==> src/rtl/instruction_loader.sv <==
// Host byte-stream loader for the instruction memory: it assembles big-endian words,
// writes them to the memory, verifies the XOR checksum and holds the CPU until a good load completes.
module instruction_loader #(
    parameter int DEPTH = 32
) (
    input  logic        clk,
    input  logic        reset,
    input  logic        start,
    input  logic [7:0]  in_data,
    input  logic        in_valid,
    output logic        in_ready,
    output logic        WE,
    output logic [31:0] A,
    output logic [31:0] WD,
    output logic        busy,
    output logic        done,
    output logic        error,
    output logic        cpu_hold
);

    localparam int IW = $clog2(DEPTH) + 1;
    localparam logic [8:0] MAX_LEN = 9'(DEPTH);

    typedef enum logic [2:0] {IDLE, LEN, DATA, WRITE, CHECK, DONE, ERR} state_t;

    state_t        state, state_next;
    logic [IW-1:0] idx, len, idx_inc;
    logic [1:0]    bcnt;
    logic [7:0]    acc;
    logic [31:0]   word;
    logic          fire, launch, len_bad;

    always_comb begin
        fire    = in_valid && in_ready;
        launch  = start && (state == IDLE || state == DONE || state == ERR);
        len_bad = (in_data == 8'd0) || ({1'b0, in_data} > MAX_LEN);
        idx_inc = idx + 1'b1;
    end

    always_ff @(posedge clk or posedge reset) begin
        if (reset) state <= IDLE;
        else       state <= state_next;
    end

    always_comb begin
        state_next = state;
        unique case (state)
            IDLE, DONE, ERR: if (launch) state_next = LEN;
            LEN:   if (fire) state_next = len_bad ? ERR : DATA;
            DATA:  if (fire && bcnt == 2'd3) state_next = WRITE;
            WRITE: state_next = (idx_inc == len) ? CHECK : DATA;
            CHECK: if (fire) state_next = (in_data == acc) ? DONE : ERR;
            default: state_next = IDLE;
        endcase
    end

    always_comb begin
        in_ready = (state == LEN) || (state == DATA) || (state == CHECK);
        WE       = (state == WRITE);
        busy     = (state == LEN) || (state == DATA) || (state == WRITE) || (state == CHECK);
        done     = (state == DONE);
        error    = (state == ERR);
        cpu_hold = (state != DONE);
    end

    // A/WD are captured with the 4th byte so they are stable for the whole WRITE cycle
    always_ff @(posedge clk or posedge reset) begin
        if (reset) begin
            idx  <= '0;
            len  <= '0;
            bcnt <= '0;
            acc  <= '0;
            word <= '0;
            A    <= '0;
            WD   <= '0;
        end else begin
            if (launch) begin
                idx  <= '0;
                bcnt <= '0;
                acc  <= '0;
                word <= '0;
            end
            if (state == LEN && fire && !len_bad)
                len <= IW'(in_data);
            if (state == DATA && fire) begin
                word <= {word[23:0], in_data};
                acc  <= acc ^ in_data;
                bcnt <= bcnt + 2'd1;
                if (bcnt == 2'd3) begin
                    WD <= {word[23:0], in_data};
                    A  <= {{(30 - IW){1'b0}}, idx, 2'b00};
                end
            end
            if (state == WRITE)
                idx <= idx_inc;
        end
    end

endmodule

==> config.mk <==
export PLATFORM = asap7
export DESIGN_NAME = instruction_loader
export DESIGN_NICKNAME = d
export VERILOG_FILES = /design/src/rtl/instruction_loader.sv
export SDC_FILE = /design/constraint.sdc
export NUM_CORES = 1
export LEC_CHECK = 0
export BUFFER_PORTS_ARGS = -buffer_cell BUFx2_ASAP7_75t_R
export CORE_ASPECT_RATIO = 0.8
export CORE_MARGIN = 1
export CORE_UTILIZATION = 40
export CORNER = TC
export CTS_CLUSTER_SIZE = 20
export DETAILED_ROUTE_END_ITERATION = 8
export GPL_ROUTABILITY_DRIVEN = 0
export PLACE_DENSITY = 0.64
export SLEW_MARGIN = 20
export SYNTH_ARGS = -nofsm -noshare
export SYNTH_HDL_FRONTEND = slang
export SYNTH_SLANG_ARGS = --single-unit
==> constraint.sdc <==
# times in ps, capacitances in fF
create_clock -name clk -period 510 [get_ports clk]
set_input_delay 25.5 -clock clk [delete_from_list [all_inputs] [get_ports clk]]
set_output_delay 25.5 -clock clk [all_outputs]
set_load 5 [all_outputs]
# Word level (Yosys, flattened, before mapping)
# Index checks and enable logic that the tools add are counted.
dict set report op_classes {
  mux 16
  bitwise_logic 1
  n_reduce_logical 21
  order_cmp 1
  add_sub_neg 2
  n_eq_ne 14
}
# cell count
set op_table {}
lappend op_table {{$mux 24} 2}
lappend op_table {{$mux 3} 6}
lappend op_table {{$mux 8} 2}
lappend op_table {{$pmux 3 s5} 1}
lappend op_table {{$mux 6} 2}
lappend op_table {{$eq 3x3->1 const B} 3}
lappend op_table {{$eq 8x8->1} 1}
lappend op_table {{$gt 8x6->1 const B} 1}
lappend op_table {{$logic_not 8->1} 1}
lappend op_table {{$ne 2x2->1 const B} 4}
lappend op_table {{$xor 8x8->8} 1}
lappend op_table {{$logic_or 1x1->1} 7}
lappend op_table {{$add 6x1->6 const B} 1}
lappend op_table {{$eq 3x2->1 const B} 2}
lappend op_table {{$eq 6x6->1} 1}
lappend op_table {{$logic_and 1x1->1} 6}
lappend op_table {{$mux 2} 3}
lappend op_table {{$reduce_and 4->1} 1}
lappend op_table {{$reduce_bool 2->1} 2}
lappend op_table {{$eq 3x1->1 const B} 1}
lappend op_table {{$logic_not 3->1} 1}
lappend op_table {{$ne 3x3->1 const B} 1}
lappend op_table {{$reduce_or 3->1} 1}
lappend op_table {{$add 2x1->2 const B} 1}
lappend op_table {{3 further kinds} 3}
dict set report word_totals {
  output_inout_bits 70
  regBits 87
  elab_cells 63
}

# Longest topological paths before layout
# Gate-level depths: netlist of the first run.
dict set report logic_depth {
  depth_word 7
  ltp_mapped 8
  ltp_nobuf 5
}

# Worst setup path before layout of the first run
# No wires, ideal clock.
dict set report synth_timing {
  path_kind {register to register}
  from {reg state[2]}
  to {reg word[16]}
  slack_ps 228.3
  stages_incl_launch_ff 9
  t_required_ps 482.9
  synth_period_minus_slack_ps 281.7
  t_arrival_ps 254.6
  setup_ps 27.1
  path_cell_list {DFFASRHQNx1 BUFx4f INVx1 AND3x1 AO21x1 AO32x1 BUFx3 BUFx4f OAI22x1}
}
dict set report synth_between {
  elab_chain_cells 6
  word_cells_on_any_way 15
  classes_between {5 x eq/ne; 1 x mux; 9 x reduce/logical}
}
# element line_no
set synth_rtl {}
lappend synth_rtl {{from (decl)} 26} ;# state_t state, state_next;
lappend synth_rtl {{from (signal assigned)} 42} ;# else state <= state_next;
lappend synth_rtl {{$eq 3x1->1 / $eq 3x2->1 (equally long branches)} {58, 85}}
lappend synth_rtl {{$logic_or 1x1->1 (2 in series)} 58} ;# in_ready = (state == LEN) || (state == DATA) || (state == CHECK);
lappend synth_rtl {{$logic_and 1x1->1} 34} ;# fire = in_valid && in_ready;
lappend synth_rtl {{$logic_and 1x1->1} 85} ;# if (state == DATA && fire) begin
lappend synth_rtl {{$mux 24 / $reduce_bool 2->1 (equally long branches)} -}
lappend synth_rtl {{to (signal assigned)} 86} ;# word <= {word[23:0], in_data};
lappend synth_rtl {{to (decl)} 30} ;# logic [31:0] word;
# Several ways; a longest one is shown, not always the timed one.
# A chain may end at the register's enable or synchronous reset.

# Worst setup path in the final report of the first run
dict set report layout_timing {
  from {reg state[1]}
  to {reg WD[30]}
}
dict set report layout_between {
  elab_chain_cells 6
  word_cells_on_any_way 8
  classes_between {3 x eq/ne; 5 x reduce/logical}
}
# element line_no
set layout_rtl {}
lappend layout_rtl {{$eq 3x1->1 / $eq 3x2->1 (equally long branches)} {58, 85}}
lappend layout_rtl {{$logic_or 1x1->1 (2 in series)} 58}
lappend layout_rtl {{$logic_and 1x1->1} 34}
lappend layout_rtl {{$logic_and 1x1->1 (*)} 85}
lappend layout_rtl {{$reduce_and 2->1 (no line) (*)} -}
lappend layout_rtl {{to (signal assigned)} 90} ;# WD <= {word[23:0], in_data};
lappend layout_rtl {{to (decl)} 14} ;# output logic [31:0] WD,
# Every way passes the cells marked *; elsewhere a longest branch is shown, timed or not.

==> flow_metrics.tcl, run 1 <==
set metrics [dict create \
    wl_mm 1.25 \
    ys_top_cells_by_area "DFFASRHQNx1 (50%), OA21x2 (7.2%), NAND2x1 (5.3%)" \
    worst_setup_path_end_kind "flip-flop" \
    cts.sinks 87 \
    grt_max_degree 88 \
    finalSetupViolations 0 \
    syn_avg_cell_area_um2 0.149 \
    status "completed" \
    holdWs_ps 2.65 \
    die-area_um2 221 \
    worstSetupPathType "flip-flop to flip-flop" \
    relSlewSlack 0.311 \
    period_needed_ps 378 \
    ir_worst_vdd_v 0.00418 \
    critPathRequiredTime_ps 559 \
    setup_tns_ps 0 \
    finalNonFillerCells 678 \
    cts_max_path_buffers 2 \
    arrival_ps 427 \
    rsz0062_at_grt "no" \
    fmax_mhz 2640 \
    clk_pin_slew_ps 27 \
    clockRootBuffer "BUFx4" \
    cts_tree "done" \
    min_path_type "input pin to asynchronous set/reset pin" \
    ys_types 33 \
    ys_seq_area_frac 0.498 \
    overflow 0 \
    fp.dieH_um 13.5 \
    syn_inst 444 \
    numPortBuffers 55 \
    grtUsageTotal 0.0706 \
    vias_per_cell 6.44 \
    drive_gt1_frac 0.295 \
    drc 0 \
    drt-initial-drc-count 105 \
    routed-wl-m4_um 113 \
    grt_pass1_vias 4018 \
    cts.htree.levels 3 \
    clock_latency_ps 66 \
    design.portCount 82 \
    cts-buffers-inserted 9 \
    ys_seq_elements 87 \
    grt_pass1_wl_mm 2.00 \
    vias 4367 \
    dieWidth_um 16.4 \
    start_util 0.407 \
    ant_nets 0 \
    tightest_slew_ps 221 \
    yosysTopAreaCellShare 0.498 \
    place_inst 650 \
    drv_slew 0 \
    critPathMaxFanout 26 \
    max_cap_violations 0 \
    yosys_warnings 1 \
    power_density_nw_per_um2 12100 \
    post-route-period-util 0.741 \
    m3_length_um 582 \
    startpoint_type "flip-flop" \
    final_cell_area_um2 77.6 \
    place_hpwl_um 891 \
    layout.nets 601 \
    core-area_um2 163 \
    drt_pre_antenna_iters 4 \
    ctsResizeCount 0 \
    leakage_uw 0.0508 \
    synth.cell_area_um2 66.3 \
    insertedDiodeCount 0 \
    postCtsSetupRepairBufs 0 \
    routedWlPerCell_um 1.84 \
    synthArstFlopShare 1.00 \
    placed_cell_area_um2 74.4 \
    synth_area_leader_cell "DFFASRHQNx1" \
    m2_length_um 504 \
    syn_to_final_growth_pct 17.1 \
    hold_violations 0 \
    fin_skew_ps 4.38 \
    ys.flop_type "DFFASRHQNx1" \
    rows 42 \
    fin_total_pwr_uw 941 \
]
[worst paths after layout]
check,startpoint,endpoint,slack [ps],cells past startpoint
setup / recovery,state[1],WD[30],132,5
hold / removal,reset,WD[1],3,4
hold reg to reg,word[18],word[18],59,1
max in group asynchronous,reset,acc[4],394,6
setup reg to reg,state[1],WD[30],132,5
min in group clk,in_data[7],word[7],7,3
[sequential cells by signal (all words and copies together) (netlist names)]
register,count
acc,8
len,6
word,24
WD,32
bcnt,2
A,6
idx,6
state,3
[Yosys cell counts (6+ instances only)]
cell and instances:
DFFASRHQNx1 87, INVx1 68, OA21x2 47, BUFx2 45, NAND2x1 40, AO21x1 32
OAI22x1 16, XOR2x2 14, NOR2x1 13, AO22x1 10, OA31x2 9, AND3x1 7
OR3x1 6
[what timing repair did]
item	in CTS	in global routing
setup endpoints to repair	0	0
hold buffers	8	2
endpoints found under the hold margin	22	21
[final cells by class]
cell class	instances	area, um2
flip-flops and latches	87	33.0
repair buffers	73	5.96
clock inverters	3	0.277
tie cells	113	4.94
multi-input cells	237	26.4
well taps	84	2.45
inverters	68	3.00
fillers	888	85.3
clock buffers	13	1.57
[cells in the final DEF, fill, tap and decap left out, types with 10 or more instances in the layout]
cell type / instances
NOR2x1: 13
BUFx2: 66
AO21x1: 32
AO22x1: 10
DFFASRHQNx1: 87
INVx1: 67
OA21x2: 47
TIELOx1: 26
XOR2x2: 14
OAI22x1: 16
NAND2x1: 40
TIEHIx1: 87
[per-stage QoR]
stage           util  setup WS (ps)
2_1_floorplan      -            228
5_1_grt        0.476            119
3_5_place_dp   0.456            143
4_1_cts        0.471            138
6_report       0.476            132
3_3_place_gp   0.456            153
[kinds of logic after synthesis]
group	after synthesis	synth area share
adder cells (fa/ha/maj)	1	0.00198
buffers and inverters	118	0.103
flip-flops	87	0.498
XOR/XNOR	20	0.0486
AND/OR/NAND/NOR	87	0.120
AO/OA/AOI/OAI	129	0.228
other	2	0.00132
[worst max-delay path, cell delays in order, from the launching register on]
cell,delay [ps]
DFFASRHQNx1,106
INVx1,51
AND4x1,47
AND2x2,65
BUFx6f,50
OA21x2,29
[power by group]
part	total [uW]	internal (uW)	switching (uW)
logic	475	206	270
clock network	130	59.7	70.3
registers	335	276	59.7
[metal layers]
metal  GRT usage  part of all wire  vias to the layer above
M5        0.0227             0.036                        0
M2         0.168              0.40                     2455
M6             0                 0                        0
M3         0.131              0.47                      246
M1             -                 -                     1611
M7             0                 0                        -
M4        0.0271             0.091                       55
No activity file was read; power rests on OpenSTA's default activity.
==> run 2, diff against run 1 <==
clock period = 380 ps   (was 510 ps; I/O delays follow)
==> flow_metrics.tcl, run 2 (synthesis results as in run 1) <==
set metrics [dict create \
    vias_per_cell 6.34 \
    holdPathEnd "word[4]" \
    vias 4343 \
    drt_pre_antenna_iters 3 \
    drive_gt1_frac 0.303 \
    rsz0062_at_grt "no" \
    drt-initial-drc-count 77 \
    rows 42 \
    die-area_um2 221 \
    grtUsageTotal 0.0692 \
    grt_pass1_wl_mm 1.95 \
    setup_ws_ps 37.0 \
    relSlewSlack 0.579 \
    fmax_mhz 2920 \
    cts_tree "done" \
    min_path_type "input pin to flip-flop" \
    worstSetupPathType "flip-flop to primary output" \
    routedWlPerCell_um 1.78 \
    critPathMaxFanout 8 \
    reg2reg_from "state[2]" \
    status "completed" \
    r2r_setup_slack_ps 41 \
    setup_tns_ps 0 \
    clk_pin_slew_ps 25 \
    largest_registers "WD x32, word x24, acc x8" \
    clockRootBuffer "BUFx4" \
    hp-start "in_data[4]" \
    pre_cts_slack_ps 47.8 \
    top_register "WD" \
    dieWidth_um 16.4 \
    whs_path_depth 3 \
    insertedDiodeCount 0 \
    tightest_slew_ps 135 \
    critPathRequiredTime_ps 361 \
    ir_worst_vdd_v 0.00507 \
    design.portCount 82 \
    grt_pass1_vias 3997 \
    cts_max_path_buffers 2 \
    wl_mm 1.22 \
    core-area_um2 163 \
    overflow 0 \
    start_util 0.407 \
    ant_nets 0 \
    hold_violations 0 \
    syn_to_final_growth_pct 18.1 \
    most-common-layout-cells "DFFASRHQNx1 (87), TIEHIx1 (87), BUFx2 (69)" \
    finalSetupViolations 0 \
    cts-buffers-inserted 9 \
    max_cap_violations 0 \
    reg2reg_to "acc[1]" \
    numPortBuffers 55 \
    place_hpwl_um 891 \
    cts.sinks 87 \
    grt_max_degree 88 \
    cts.htree.levels 3 \
    period_needed_ps 343 \
    fp.dieH_um 13.5 \
    power_density_nw_per_um2 16300 \
    leakage_uw 0.0518 \
    worst_r2r_path_depth 5 \
    layout.nets 608 \
    worst_setup_path_end_kind "primary output" \
    utilization 0.481 \
    clock_latency_ps 65 \
    ctsResizeCount 0 \
    largest_reg_flops 32 \
    startpoint_type "flip-flop" \
    arrival_ps 324 \
    drv_slew 0 \
    fin_skew_ps 4.35 \
    post-route-period-util 0.903 \
    drc 0 \
]
-- run 2: cell types whose count changed in the layout (fill, tap and decap cells not counted) --
cell / change
BUFx3: +4
INVx4: -1
BUFx2: +3
BUFx10: -1
INVx5: -1
BUFx8: +3
-- run 2: cell type report --
cell class / instances / area, um2
multi-input combinational: 237 / 26.4
fill: 872 / 84.6
tie: 113 / 4.94
clock buffer: 15 / 1.90
inverter: 68 / 3.00
tap: 84 / 2.45
timing repair buffer: 80 / 6.53
clock inverter: 1 / 0.0875
sequential: 87 / 33.0
-- run 2: how the worst max path moves through the flow --
stage,end,cells past startpoint,startpoint
2_1_floorplan,word[16],8,state[2]
3_3_place_gp,acc[0],5,state[2]
3_5_place_dp,acc[3],5,state[2]
4_1_cts,busy,6,state[1]
5_1_grt,busy,6,state[1]
6_report,busy,6,state[1]
-- run 2: per-stage QoR --
| step | cells | hold slack, ps | total power, uW | instance area, um2 |
|---|---|---|---|---|
| finish | 685 | 3.94 | 1280 | 78.3 |
| global route | 685 | 0.638 | 1320 | 78.3 |
| CTS | 679 | 0.641 | 1280 | 77.3 |
| detailed placement | 654 | 57.0 | 1100 | 74.7 |
| global placement | 654 | 57.1 | 1090 | 74.7 |
| floorplan | 555 | 27.8 | 987 | 71.1 |
-- run 2: repair_timing --
| item | CTS | global route |
|---|---|---|
| hold buffers | 9 | 4 |
| endpoints found under the hold margin | 25 | 30 |
| setup buffers | 0 | 0 |
-- run 2: layer usage --
metal,GRT usage,wire length [um],vias to the layer above
M7,0,0,-
M6,0,0,0
M5,0.0194,42,0
M4,0.0271,113,54
M3,0.132,572,233
M2,0.163,494,2431
M1,-,-,1625
-- run 2: critical path: stages (launching register included) --
cell and delay [ps]:
DFFASRHQNx1 86, BUFx3 37, NOR2x1 23, NAND2x1 30
INVx1 27, OR2x2 29, BUFx2 27
-- run 2: where the power goes --
group / internal, uW / total (uW) / leakage [uW] / switching (uW)
Sequential: 370 / 455 / 0.0136 / 85.0
Combinational: 281 / 640 / 0.0356 / 359
Clock: 92.4 / 181 / 0.00251 / 88.5
Total: 743 / 1280 / 0.0518 / 532
==> run 3, diff against run 2 <==
clock period = 386 ps   (was 380 ps; I/O delays follow)
==> flow_metrics.tcl, run 3 (synthesis results as in run 1) <==
set metrics [dict create \
    status "completed" \
    clock_latency_ps 66 \
    cts_max_path_buffers 2 \
    setup_tns_ps 0 \
    crit_path_end "busy" \
    drt-initial-drc-count 115 \
    post-route-period-util 0.888 \
    layout.nets 606 \
    power_frac_seq 0.360 \
    p_clk_frac 0.133 \
    cts.sinks 87 \
    die-area_um2 221 \
    hold_violations 0 \
    drv_slew 0 \
    cts.htree.levels 3 \
    ctsResizeCount 0 \
    worst_setup_path_end_kind "primary output" \
    arrival_ps 323 \
    start_util 0.407 \
    grt_pass1_vias 4066 \
    vias_per_cell 6.42 \
    clockRootBuffer "BUFx4" \
    top_register "WD" \
    wl_mm 1.23 \
    regArea_um2 33.0 \
    largest_registers "WD x32, word x24, acc x8" \
    ir_worst_vdd_v 0.00496 \
    drt_pre_antenna_iters 4 \
    drc 0 \
    path_delay_family "buffers and inverters" \
    reg2reg_to "acc[0]" \
    fin_total_pwr_uw 1240 \
    worstSetupPathType "flip-flop to primary output" \
    fp.dieH_um 13.5 \
    ant_nets 0 \
    clk_pin_slew_ps 28 \
    internal_power_uw 712 \
    critPathMaxFanout 8 \
    startpoint "state[1]" \
    slowest_stage "DFFASRHQNx1" \
    finalSetupViolations 0 \
    cp.depth 6 \
    startpoint_type "flip-flop" \
    fmax_mhz 2920 \
    routedWlPerCell_um 1.80 \
    multi_input_area_um2 26.4 \
    fin_skew_ps 5.18 \
    largest_reg_flops 32 \
    insertedDiodeCount 0 \
    reg2reg_from "state[2]" \
    leakage_uw 0.0504 \
    holdWs_ps 4.54 \
    utilization 0.476 \
    cts_tree "done" \
    cts-buffers-inserted 9 \
    worst_r2r_path_depth 5 \
    relSlewSlack 0.509 \
    drive_gt1_frac 0.301 \
    fillCellCount 872 \
    cp_num_buf_inv 3 \
    comb_power_share 0.507 \
    design.portCount 82 \
    grtUsageTotal 0.0691 \
    min_path_type "input pin to flip-flop" \
    overflow 0 \
    syn_to_final_growth_pct 16.9 \
    rsz0062_at_grt "no" \
    critPathRequiredTime_ps 367 \
    power_density_nw_per_um2 16000 \
    postCtsSetupRepairBufs 0 \
    dieWidth_um 16.4 \
    period_needed_ps 343 \
    tightest_slew_ps 157 \
    most-common-layout-cells "DFFASRHQNx1 (87), TIEHIx1 (87), BUFx2 (68)" \
    core-area_um2 163 \
    crit_chain "BUFx3 > NOR2x1 > NAND2x1 > INVx1 > OR2x2 > BUFx2" \
    rows 42 \
    r2r_setup_slack_ps 44 \
    vias 4382 \
    numPortBuffers 55 \
    grt_max_degree 88 \
    max_stage_delay_ps 87 \
    place_hpwl_um 882 \
    grt_pass1_wl_mm 1.97 \
    max_cap_violations 0 \
    p_sw_uw 529 \
    swShare 0.426 \
]
[run 3: per-stage QoR]
| step | cells | instance area (um2) | setup WS [ps] |
|---|---|---|---|
| floorplan | 555 | 71.1 | 104 |
| global placement | 654 | 74.8 | 57.8 |
| finish | 683 | 77.5 | 43.4 |
| detailed placement | 654 | 74.8 | 49.5 |
| CTS | 680 | 77.3 | 43.3 |
| global route | 683 | 77.5 | 29.9 |
[run 3: worst min-delay path by stage]
| stage | depth (start not counted) | start | endpoint |
|---|---|---|---|
| 2_1_floorplan | 1 | in_data[0] | word[0] |
| 3_3_place_gp | 2 | in_data[7] | word[7] |
| 3_5_place_dp | 2 | in_data[7] | word[7] |
| 4_1_cts | 3 | in_data[6] | word[6] |
| 5_1_grt | 3 | in_data[1] | len[1] |
| 6_report | 3 | in_data[1] | word[1] |
[run 3: per-layer routing]
layer / routed length [um] / vias to the layer above / track usage
M1: - / 1622 / -
M2: 477 / 2457 / 0.163
M3: 587 / 249 / 0.130
M4: 118 / 54 / 0.0249
M5: 47 / 0 / 0.0235
M6: 0 / 0 / 0
M7: 0 / - / 0
[run 3: layout make-up]
type,instances,share of cell area
Clock inverter,4,0.00433
Tap cell,84,0.0316
Sequential cell,87,0.426
Clock buffer,12,0.0186
Multi-Input combinational cell,237,0.341
Tie cell,113,0.0638
Inverter,68,0.0388
Timing Repair Buffer,78,0.0768
[run 3: repair_timing]
| item | 4_1_cts | 5_1_grt |
|---|---|---|
| hold buffers | 10 | 3 |
| endpoints found under the hold margin | 83 | 4 |
| endpoints found under the setup margin | 0 | 0 |
[run 3: power groups by stage]
stage               Clock, uW  Sequential [uW]  Combinational (uW)
floorplan                   0              432                 540
global placement            0              453                 623
detailed placement          0              455                 628
CTS                       167              448                 632
global route              175              455                 658
finish                    165              447                 629
[run 3: worst register-to-register path, stage by stage (launching register included)]
cell and delay, ps:
DFFASRHQNx1 97, INVx1 52, AND3x1 27, AO21x1 27, AOI22x1 67, OA31x2 55
